`config.mk`:
```
export PLATFORM = asap7
export DESIGN_NAME = writeback_stage
export DESIGN_NICKNAME = d
export VERILOG_FILES = /design/src/rtl/riscv_pkg.sv /design/src/rtl/load_extender.sv /design/src/rtl/writeback_stage.sv
export SDC_FILE = /design/constraint.sdc
export NUM_CORES = 1
export LEC_CHECK = 0
export ABC_AREA = 0
export BUFFER_PORTS_ARGS = -buffer_cell BUFx2_ASAP7_75t_R
export CORE_MARGIN = 1
export CORE_UTILIZATION = 38
export CORNER = BC
export DETAILED_ROUTE_END_ITERATION = 8
export SYNTH_ARGS = -nofsm -noshare
export SYNTH_HDL_FRONTEND = slang
export SYNTH_SLANG_ARGS = --single-unit
export TNS_END_PERCENT = 5
```
`constraint.sdc`:
```
# times in ps, capacitances in fF
create_clock -name clk -period 430 [get_ports clk]
set_input_delay 86 -clock clk [delete_from_list [all_inputs] [get_ports clk]]
set_output_delay 86 -clock clk [all_outputs]
set_load 2 [all_outputs]
```
`src/rtl/riscv_pkg.sv`:
```
`default_nettype none
// ============================================================================
// Module : riscv_pkg
// Brief  : Shared writeback-select and load funct3 encodings for the RV64 core.
// Rev    : 1.0
// ============================================================================
package riscv_pkg;

  localparam logic [1:0] WB_SEL_ALU  = 2'd0;
  localparam logic [1:0] WB_SEL_LOAD = 2'd1;
  localparam logic [1:0] WB_SEL_PC4  = 2'd2;
  localparam logic [1:0] WB_SEL_IMM  = 2'd3;

  localparam logic [2:0] F3_LB  = 3'b000;
  localparam logic [2:0] F3_LH  = 3'b001;
  localparam logic [2:0] F3_LW  = 3'b010;
  localparam logic [2:0] F3_LD  = 3'b011;
  localparam logic [2:0] F3_LBU = 3'b100;
  localparam logic [2:0] F3_LHU = 3'b101;
  localparam logic [2:0] F3_LWU = 3'b110;

endpackage
`default_nettype wire

```
`src/rtl/load_extender.sv`:
```
`default_nettype none
// ============================================================================
// Module : load_extender
// Brief  : Selects the addressed lane of a loaded doubleword and extends it.
// Rev    : 1.0
// ============================================================================
module load_extender
  import riscv_pkg::*;
#(
  parameter int WORDSIZE = 64
) (
  input  logic [WORDSIZE-1:0] i_data,
  input  logic [2:0]          i_addr_lo,
  input  logic [2:0]          i_funct3,
  output logic [WORDSIZE-1:0] o_result
);

  logic [WORDSIZE-1:0] w_b_sh;
  logic [WORDSIZE-1:0] w_h_sh;
  logic [WORDSIZE-1:0] w_w_sh;

  // Lane selection drops the misaligned low bits for halfword and word loads.
  assign w_b_sh = i_data >> {i_addr_lo, 3'b000};
  assign w_h_sh = i_data >> {i_addr_lo[2:1], 4'b0000};
  assign w_w_sh = i_data >> {i_addr_lo[2], 5'b00000};

  always_comb begin
    o_result = i_data;
    case (i_funct3)
      F3_LB:   o_result = {{(WORDSIZE-8){w_b_sh[7]}}, w_b_sh[7:0]};
      F3_LH:   o_result = {{(WORDSIZE-16){w_h_sh[15]}}, w_h_sh[15:0]};
      F3_LW:   o_result = {{(WORDSIZE-32){w_w_sh[31]}}, w_w_sh[31:0]};
      F3_LBU:  o_result = {{(WORDSIZE-8){1'b0}}, w_b_sh[7:0]};
      F3_LHU:  o_result = {{(WORDSIZE-16){1'b0}}, w_h_sh[15:0]};
      F3_LWU:  o_result = {{(WORDSIZE-32){1'b0}}, w_w_sh[31:0]};
      default: o_result = i_data;
    endcase
  end

endmodule
`default_nettype wire

```
`src/rtl/writeback_stage.sv`:
```
`default_nettype none
// ============================================================================
// Module : writeback_stage
// Brief  : MEM/WB pipeline register, result formatting, register-file write
//          port, forwarding port and retired-instruction counter.
// Rev    : 1.0
// ============================================================================
module writeback_stage
  import riscv_pkg::*;
#(
  parameter int WORDSIZE = 64
) (
  input  logic                clk,
  input  logic                rst_n,
  input  logic                in_valid,
  output logic                in_ready,
  input  logic                in_reg_write,
  input  logic [4:0]          in_rd,
  input  logic [1:0]          in_wb_sel,
  input  logic [2:0]          in_funct3,
  input  logic [2:0]          in_addr_lo,
  input  logic [WORDSIZE-1:0] in_alu_result,
  input  logic [WORDSIZE-1:0] in_load_data,
  input  logic [WORDSIZE-1:0] in_pc,
  input  logic [WORDSIZE-1:0] in_imm,
  input  logic                hold,
  input  logic                flush,
  output logic                write_en,
  output logic [4:0]          write_addr,
  output logic [WORDSIZE-1:0] write_data,
  output logic                fwd_valid,
  output logic [4:0]          fwd_addr,
  output logic [WORDSIZE-1:0] fwd_data,
  output logic [63:0]         instret
);

  logic                r_valid;
  logic                r_reg_write;
  logic [4:0]          r_rd;
  logic [1:0]          r_wb_sel;
  logic [2:0]          r_funct3;
  logic [2:0]          r_addr_lo;
  logic [WORDSIZE-1:0] r_alu;
  logic [WORDSIZE-1:0] r_load;
  logic [WORDSIZE-1:0] r_pc;
  logic [WORDSIZE-1:0] r_imm;
  logic [63:0]         r_instret;

  logic                w_accept;
  logic                w_retire;
  logic [WORDSIZE-1:0] w_load_res;
  logic [WORDSIZE-1:0] w_result;

  assign in_ready = !(hold && r_valid);
  assign w_accept = in_valid && in_ready && !flush;
  assign w_retire = r_valid && !hold && !flush;

  always_ff @(posedge clk or negedge rst_n) begin
    if (!rst_n) begin
      r_valid     <= 1'b0;
      r_reg_write <= 1'b0;
      r_rd        <= '0;
      r_wb_sel    <= '0;
      r_funct3    <= '0;
      r_addr_lo   <= '0;
      r_alu       <= '0;
      r_load      <= '0;
      r_pc        <= '0;
      r_imm       <= '0;
      r_instret   <= '0;
    end else begin
      // flush outranks both accept and hold
      if (flush) begin
        r_valid <= 1'b0;
      end else if (w_accept) begin
        r_valid     <= 1'b1;
        r_reg_write <= in_reg_write;
        r_rd        <= in_rd;
        r_wb_sel    <= in_wb_sel;
        r_funct3    <= in_funct3;
        r_addr_lo   <= in_addr_lo;
        r_alu       <= in_alu_result;
        r_load      <= in_load_data;
        r_pc        <= in_pc;
        r_imm       <= in_imm;
      end else if (!(hold && r_valid)) begin
        r_valid <= 1'b0;
      end
      if (w_retire) begin
        r_instret <= r_instret + 64'd1;
      end
    end
  end

  load_extender #(.WORDSIZE(WORDSIZE)) u_load_extender (
    .i_data    (r_load),
    .i_addr_lo (r_addr_lo),
    .i_funct3  (r_funct3),
    .o_result  (w_load_res)
  );

  always_comb begin
    w_result = r_alu;
    case (r_wb_sel)
      WB_SEL_ALU:  w_result = r_alu;
      WB_SEL_LOAD: w_result = w_load_res;
      WB_SEL_PC4:  w_result = r_pc + WORDSIZE'(4);
      WB_SEL_IMM:  w_result = r_imm;
      default:     w_result = r_alu;
    endcase
  end

  assign write_en   = w_retire && r_reg_write && (r_rd != 5'd0);
  assign write_addr = r_rd;
  assign write_data = w_result;
  assign fwd_valid  = write_en;
  assign fwd_addr   = write_addr;
  assign fwd_data   = write_data;
  assign instret    = r_instret;

endmodule
`default_nettype wire

```
==> flow_metrics.tcl, run 1 <==
set metrics [dict create \
    status "finished, violations left" \
    violations "negative setup slack" \
    max_freq_mhz 2310 \
    layout.nets 3072 \
    grt_pass1_vias 21000 \
    setup_tns_ps -13.8 \
    drv_slew 0 \
    die_w_microns 29.5 \
    hpwl_microns 7210 \
    cts-root-buf "BUFx8" \
    num_rows 101 \
    r2r_slack_ps 126 \
    power.leakage_nw 171 \
    cts_tree "built" \
    hp-class "primary input to asynchronous set/reset pin" \
    fill_cells 3989 \
    clockBufferDepth 3 \
    cp_data_arrival_time_ps 347 \
    synth-warning-count 1 \
    path_max_fanout 6 \
    grt_usage_pct 12.3 \
    start_kind "flop" \
    dp_slack_ps 31.8 \
    start_util_pct 38.4 \
    finalSetupViolCount 6 \
    io_pins 480 \
    via_count 23800 \
    relSlewSlack_pct 31.7 \
    synth-async-reset-ratio_pct 100 \
    drt_wl_total_microns 9320 \
    synth_area_sq_um 287 \
    cts_sinks 335 \
    grt_overflow 0 \
    grt_pass1_wl_microns 13100 \
    synth_top_cell_by_area "DFFASRHQNx1" \
    layout_commonest_cell "BUFx2" \
    timing.rr.end "instret[63]" \
    final_util_pct 46.3 \
    cts_hold_buf 0 \
    numCtsBuffers 20 \
    rsz0062_at_grt "true" \
    end_kind "output port" \
    htree_levels 1 \
    drive_gt1_share_pct 31.1 \
    synth_cells 2087 \
    gp_congestion 0.609 \
    path_clk_slew_ps 15 \
    p_total_mw 3.77 \
    p_per_area_nw_per_um2 10900 \
    fin_crit_ps 433 \
    drc_errors 0 \
    fp.dieH_microns 29.5 \
    fin_cells 3061 \
    synth_flop_cell "DFFASRHQNx1" \
    synth.area.top_cells "DFFASRHQNx1 (44%), AO21x1 (10%), NOR2x1 (9.5%)" \
    r2r-start "instret[9]" \
    yosysSeqAreaShare_pct 44.2 \
    fin_crit_sh_pct 101 \
    synth.distinct_cells 40 \
    place_inst 2992 \
    core-area_sq_um 748 \
    drv_cap 0 \
    synth_seq_cells 335 \
    critPathRequiredTime_ps 344 \
    port_buffers 479 \
    drtIter0Drc 640 \
    grt_max_degree 87 \
    irDropWorstVdd_v 0.00707 \
    detail-route-antenna-nets 0 \
    finalClockSkew_ps 8.00 \
    viasPerCell 7.78 \
    crit_type "flop to output port" \
    wl_per_cell_microns 3.05 \
    synth_top_area_share_pct 44.2 \
    rr_worst_depth 6 \
    worst_slew_pin_slew_ps 219 \
    finalHoldViolCount 0 \
    die-area_sq_um 870 \
    final_cell_mix "BUFx2 (458), DFFASRHQNx1 (335), TIEHIx1 (335)" \
    clock_latency_ps 71 \
    diodes 0 \
    avgSynthCellArea_sq_um 0.138 \
    area_growth_pct 20.5 \
    drt_pass1_iterations 4 \
    fin_ws_ps -3.00 \
]
-- state kept, by name (all words and copies together), names as in the netlist --
signal / flops
fwd_addr: 5
instret: 64
r_addr_lo: 3
r_alu: 64
r_funct3: 3
r_imm: 64
r_load: 64
r_pc: 64
r_reg_write: 1
r_valid: 1
r_wb_sel: 2
-- logic make-up (layout without fill, tap and decap cells) --
kind of cell           after synthesis  count (layout)  synth area share [%]
XOR/XNOR                            48              48                  2.68
AO/OA/AOI/OAI                      635             635                  23.0
other                                1             335                0.0152
buffers and inverters              355             742                  7.65
AND/OR/NAND/NOR                    713             713                  22.5
flip-flops                         335             335                  44.2
-- through the flow --
step | instance area [sq um] | hold slack (ps)
detailed placement | 334 | 45.0
global route | 346 | 16.3
global placement | 334 | 44.9
floorplan | 302 | 42.7
CTS | 344 | 14.1
finish | 346 | 18.2
-- final cells by class --
| cell class | instances | area, sq um | area share [%] |
|---|---|---|---|
| inverter | 142 | 6.25 | 1.81 |
| clock inverter | 6 | 0.481 | 0.139 |
| tie | 335 | 14.7 | 4.23 |
| sequential | 335 | 127 | 36.7 |
| tap | 253 | 7.38 | 2.13 |
| multi-input combinational | 1396 | 139 | 40.1 |
| timing repair buffer | 567 | 44.4 | 12.8 |
| clock buffer | 27 | 7.30 | 2.11 |
-- cell usage after synthesis (all sizes together), types with 4 or more instances --
cell,n
AND2,27
AND3,19
AO21,332
AO211,4
AO221,18
AO32,18
AOI21,34
BUF,213
DFFASRHQN,335
INV,142
NAND2,82
NOR2,312
NOR3,5
OA21,61
OA211,73
OAI21,62
OAI22,19
OR2,32
OR3,136
OR4,79
OR5,19
XNOR2,43
XOR2,5
-- metal layers --
layer | GRT usage, % | wire [microns] | vias to the layer above
M7 | 0 | 0 | -
M6 | 0 | 0 | 2
M5 | 3.93 | 537 | 4
M4 | 3.68 | 1050 | 428
M3 | 25.0 | 4470 | 1913
M2 | 27.9 | 3270 | 13300
M1 | - | - | 8202
-- report_power, final --
group          internal [mW]  total (mW)  switching, mW
Combinational          0.719        1.47          0.755
Clock                  0.482       0.915          0.433
Sequential              1.16        1.38          0.217
-- how the worst max path moves through the flow --
| stage | slack [ps] | startpoint | cells past startpoint | endpoint |
|---|---|---|---|---|
| detailed placement | 32 | r_pc[3] | 7 | write_data[62] |
| global route | -13 | r_pc[4] | 8 | write_data[60] |
| floorplan | 66 | r_pc[3] | 8 | write_data[60] |
| global placement | 34 | r_pc[3] | 7 | write_data[62] |
| CTS | -10 | r_pc[5] | 7 | fwd_data[44] |
| finish | -3 | r_pc[40] | 7 | write_data[60] |
-- critical path, stage by stage (launching register included) --
cell,delay (ps)
DFFASRHQNx1,59
OR5x1,52
OR4x1,34
OR4x1,33
OR4x1,33
AND2x2,17
AO221x2,27
BUFx2,17
-- repair_timing --
item	CTS	global route
gates cloned	0	1
resized for setup	22	18
setup endpoints to repair	99	88
pin swaps	19	18
setup buffers	18	17
Note: power is estimated with default switching activity, not from simulation.
==> inputs of run 2 (changes only) <==
--- a/config.mk
+++ b/config.mk
@@ -7,6 +7,7 @@
 export LEC_CHECK = 0
 export ABC_AREA = 0
 export BUFFER_PORTS_ARGS = -buffer_cell BUFx2_ASAP7_75t_R
+export CORE_ASPECT_RATIO = 0.9
 export CORE_MARGIN = 1
 export CORE_UTILIZATION = 38
 export CORNER = BC
==> run 2 against run 1 <==
The flow still finishes with violations (negative setup slack). Sequential power hardly changed. Count of clock-buffer cells in the layout is 1 higher. Sequential cell count unchanged. Die area about the same. Design area up 0.71%. Final cell count rose by 0.56%. Clock power rose by 2%.
==> flow_metrics.tcl, run 2 (synthesis gave the netlist of run 1 again) <==
set metrics [dict create \
    status "finished, violations left" \
    violations "negative setup slack" \
    fp.dieH_microns 28.1 \
    drt_pass1_iterations 5 \
    cp_data_arrival_time_ps 350 \
    fill_cells 3984 \
    start_kind "flop" \
    die-area_sq_um 870 \
    p_total_mw 3.80 \
    die_w_microns 31.0 \
    drtIter0Drc 789 \
    p_per_area_nw_per_um2 10900 \
    layout_commonest_cell "BUFx2" \
    clockBufferDepth 3 \
    grt_pass1_vias 21200 \
    worst_slew_pin_slew_ps 194 \
    max_freq_mhz 2290 \
    cts_sinks 335 \
    end_kind "output port" \
    wl_per_cell_microns 3.04 \
    drive_gt1_share_pct 31.9 \
    area_growth_pct 21.4 \
    start_util_pct 38.3 \
    power.leakage_nw 173 \
    fin_crit_sh_pct 101 \
    detail-route-antenna-nets 0 \
    cts-root-buf "BUFx8" \
    hpwl_microns 7210 \
    grt_pass1_wl_microns 13200 \
    grt_usage_pct 12.3 \
    num_rows 96 \
    path_max_fanout 6 \
    critPathRequiredTime_ps 344 \
    drv_cap 0 \
    diodes 0 \
    final_cell_mix "BUFx2 (460), DFFASRHQNx1 (335), TIEHIx1 (335)" \
    rsz0062_at_grt "true" \
    m4_usage_pct 4.24 \
    numCtsBuffers 20 \
    grt_util_m2_pct 28.0 \
    drv_slew 0 \
    finalSetupViolCount 14 \
    grt-busiest-layer "M2" \
    port_buffers 479 \
    finalClockSkew_ps 7.18 \
    layout.nets 3098 \
    crit_type "flop to output port" \
    viasPerCell 7.71 \
    hp-class "primary input to asynchronous set/reset pin" \
    drc_errors 0 \
    io_pins 480 \
    irDropWorstVdd_v 0.00363 \
    path_clk_slew_ps 15 \
    place_inst 2981 \
    fin_crit_ps 436 \
    use_m3_pct 25.4 \
    core-area_sq_um 750 \
    grt_overflow 0 \
    fin_ws_ps -5.75 \
    cts_tree "built" \
    gp_congestion 0.612 \
    fin_cells 3078 \
    clock_latency_ps 71 \
    htree_levels 1 \
    via_count 23700 \
    relSlewSlack_pct 39.3 \
    dp_slack_ps 19.1 \
    drt_wl_total_microns 9350 \
    timing.hold.ws_ps 21.0 \
    finalHoldViolCount 0 \
    grt_max_degree 79 \
]
-- run 2: cell types whose count changed in the layout (fill, tap and decap cells not counted), sizes merged --
cell     delta
BUF        +27
CKINVDC     +2
-- run 2: power by group --
group	internal (mW)	total (mW)	switching, mW
sequential	1.16	1.38	0.218
combinational	0.730	1.49	0.761
clock	0.488	0.935	0.447
total	2.38	3.80	1.43
-- run 2: per-stage QoR --
step	TNS (ps)	utilization, %	cell area, sq um
2_1_floorplan	0	-	302
3_3_place_gp	0	44.5	334
3_5_place_dp	0	44.5	334
4_1_cts	-446	45.9	345
5_1_grt	-227	46.5	349
6_report	-45.9	46.5	349
-- run 2: area by class of cell --
cell class,instances,area [sq um],area share (%)
clock buffers,28,7.29,2.09
clock inverters,8,1.20,0.343
inverters,142,6.27,1.80
multi-input cells,1396,139,39.8
flip-flops and latches,335,127,36.4
well taps,241,7.03,2.02
tie cells,335,14.7,4.20
repair buffers,593,46.5,13.3
-- run 2: worst max-delay path, cell delays in order (launching register included) --
cell and delay, ps:
DFFASRHQNx1 51, OR4x1 32, OR4x1 37, OR5x2 54, BUFx3 23, OR3x1 23
AND2x2 17, AO211x2 20, BUFx2 17
-- run 2: layer usage --
metal / routed length (microns) / vias to the layer above / part of all wire (%)
M7: 0 / - / 0
M6: 0 / 0 / 0
M5: 370 / 2 / 4.0
M4: 1130 / 355 / 12
M3: 4560 / 1905 / 49
M2: 3290 / 13200 / 35
M1: - / 8257 / -
-- run 2: path summary, 6_finish.rpt --
kind	startpoint	end	slack (ps)	cells past startpoint
hold reg to reg	instret[55]	instret[55]	46	1
max in group asynchronous	rst_n	r_pc[52]	297	2
min in group clk	flush	r_valid	22	2
setup / recovery	r_pc[11]	fwd_data[56]	-6	8
hold / removal	rst_n	r_load[25]	21	1
setup reg to reg	instret[9]	instret[55]	144	7
-- run 2: timing repair --
item                       CTS  global route
resized for setup           33            14
pin swaps                   31            22
hold buffers                 0             0
setup buffers               19            39
gates cloned                 1             2
setup endpoints to repair  118           103
==> inputs of run 3 (changes only) <==
==> constraint.sdc (replaced) <==
# times in ps, capacitances in fF
create_clock -name clk -period 440 [get_ports clk]
set_input_delay 66 -clock clk [delete_from_list [all_inputs] [get_ports clk]]
set_output_delay 66 -clock clk [all_outputs]
set_load 2 [all_outputs]
==> run 3 against run 2 <==
The run now ends clean. Critical path depth decreased by 1. First-iteration DRC count decreased by 16%. Sequential power about the same. Hold slack got worse by 16 ps. Global-route usage hardly changed. Total power fell by 3.8%. Via count is 0.22% lower. Count of clock-buffer cells in the layout grew 2. Sequential share of layout area is 0.53 points higher. Die area unchanged. Routed wire length decreased by 0.62%. Sequential cell count did not move. Critical path type unchanged. Critical endpoint is now fwd_data[44].
==> flow_metrics.tcl, run 3 (synthesis gave the netlist of run 1 again) <==
set metrics [dict create \
    num_rows 96 \
    die-area_sq_um 870 \
    final_cell_mix "BUFx2 (513), DFFASRHQNx1 (335), TIEHIx1 (335)" \
    path_max_fanout 8 \
    relSlewSlack_pct 20.3 \
    min_path_cells 2 \
    drtIter0Drc 661 \
    clock_latency_ps 70 \
    htree_levels 1 \
    fin_crit_sh_pct 99.7 \
    grt_usage_pct 12.3 \
    start_kind "flop" \
    drc_errors 0 \
    start_util_pct 38.3 \
    cts-root-buf "BUFx8" \
    final_util_pct 45.8 \
    irDropWorstVdd_v 0.00331 \
    crit_type "flop to output port" \
    layout.nets 3065 \
    p_per_area_nw_per_um2 10600 \
    drt_pass1_iterations 4 \
    numCtsBuffers 19 \
    drt_wl_total_microns 9300 \
    end_kind "output port" \
    r2r-start "instret[9]" \
    diodes 0 \
    cp_data_arrival_time_ps 373 \
    via_count 23700 \
    critPathRequiredTime_ps 374 \
    path_clk_slew_ps 19 \
    grt_max_degree 100 \
    port_buffers 479 \
    finalHoldViolCount 0 \
    area_growth_pct 19.7 \
    detail-route-antenna-nets 0 \
    grt_overflow 0 \
    layout_commonest_cell "BUFx2" \
    die_w_microns 31.0 \
    finalClockSkew_ps 6.53 \
    hpwl_microns 7240 \
    grt_pass1_wl_microns 13200 \
    fp.dieH_microns 28.1 \
    cts_sinks 335 \
    status "completed" \
    worst_slew_pin_slew_ps 255 \
    cts_tree "built" \
    finalSetupViolCount 0 \
    r2r_slack_ps 136 \
    worstHoldEndpoint "fwd_addr[1]" \
    drv_slew 0 \
    core-area_sq_um 750 \
    drv_cap 0 \
    fin_crit_ps 439 \
    timing.rr.end "instret[63]" \
    min-delay-start "in_rd[1]" \
    drive_gt1_share_pct 30.6 \
    io_pins 480 \
    grt_pass1_vias 20800 \
    hp-class "primary input to flop" \
    rsz0062_at_grt "true" \
    viasPerCell 7.78 \
    power.leakage_nw 167 \
    gp_congestion 0.629 \
    fin_cells 3043 \
    wl_per_cell_microns 3.05 \
    clockBufferDepth 3 \
    rr_worst_depth 6 \
    place_inst 2968 \
    max_freq_mhz 2280 \
]
-- run 3: where the power goes --
| part | switching (mW) | internal (mW) |
|---|---|---|
| sequential | 0.227 | 1.13 |
| clock | 0.426 | 0.480 |
| combinational | 0.715 | 0.678 |
| total | 1.37 | 2.29 |
-- run 3: layer usage --
layer	track usage [%]	routed length, microns
M2	28.2	3340
M3	24.8	4450
M4	4.38	1100
M5	3.02	400
M6	0	0
M7	0	0
-- run 3: area by class of cell --
class,count,area (sq um)
clock buffers,30,7.49
clock inverters,3,0.437
fillers,3976,407
inverters,142,6.23
multi-input cells,1396,138
flip-flops and latches,335,127
well taps,241,7.03
tie cells,335,14.7
repair buffers,561,42.5
-- run 3: stage by stage --
step	setup TNS [ps]	instance area [sq um]	hold WS, ps	total power [mW]	setup WS (ps)
2_1_floorplan	0	302	42.7	2.38	96.4
3_3_place_gp	0	332	44.8	2.75	60.0
3_5_place_dp	0	332	45.4	2.75	57.4
4_1_cts	0	343	0.0151	3.66	0.0398
5_1_grt	-23.3	344	0.345	3.76	-6.37
6_report	0	344	4.83	3.66	1.18
-- run 3: how the worst max path moves through the flow --
| stage | start | to | slack (ps) | cells after the start |
|---|---|---|---|---|
| final | r_pc[6] | fwd_data[44] | 1 | 7 |
| after global routing | r_pc[6] | fwd_data[44] | -6 | 7 |
| after CTS | r_addr_lo[1] | write_data[6] | 0.04 | 8 |
| after detailed placement | r_pc[2] | write_data[63] | 57 | 8 |
| after global placement | r_pc[2] | write_data[63] | 60 | 8 |
| after floorplan | r_pc[3] | write_data[60] | 96 | 8 |
-- run 3: timing repair --
action / 4_1_cts / 5_1_grt
hold endpoints to repair: 32 / 2
endpoints found under the setup margin: 52 / 27
gates resized for setup: 3 / 2
pin swaps: 2 / 2
setup buffers: 4 / 4
hold buffers: 32 / 2
-- run 3: worst max-delay path: stages, from the launching register on --
cell	delay, ps
DFFASRHQNx1	51
OR5x2	48
OR3x2	38
OR5x2	53
OR3x1	29
OA211x2	30
OR3x1	27
BUFx2	19
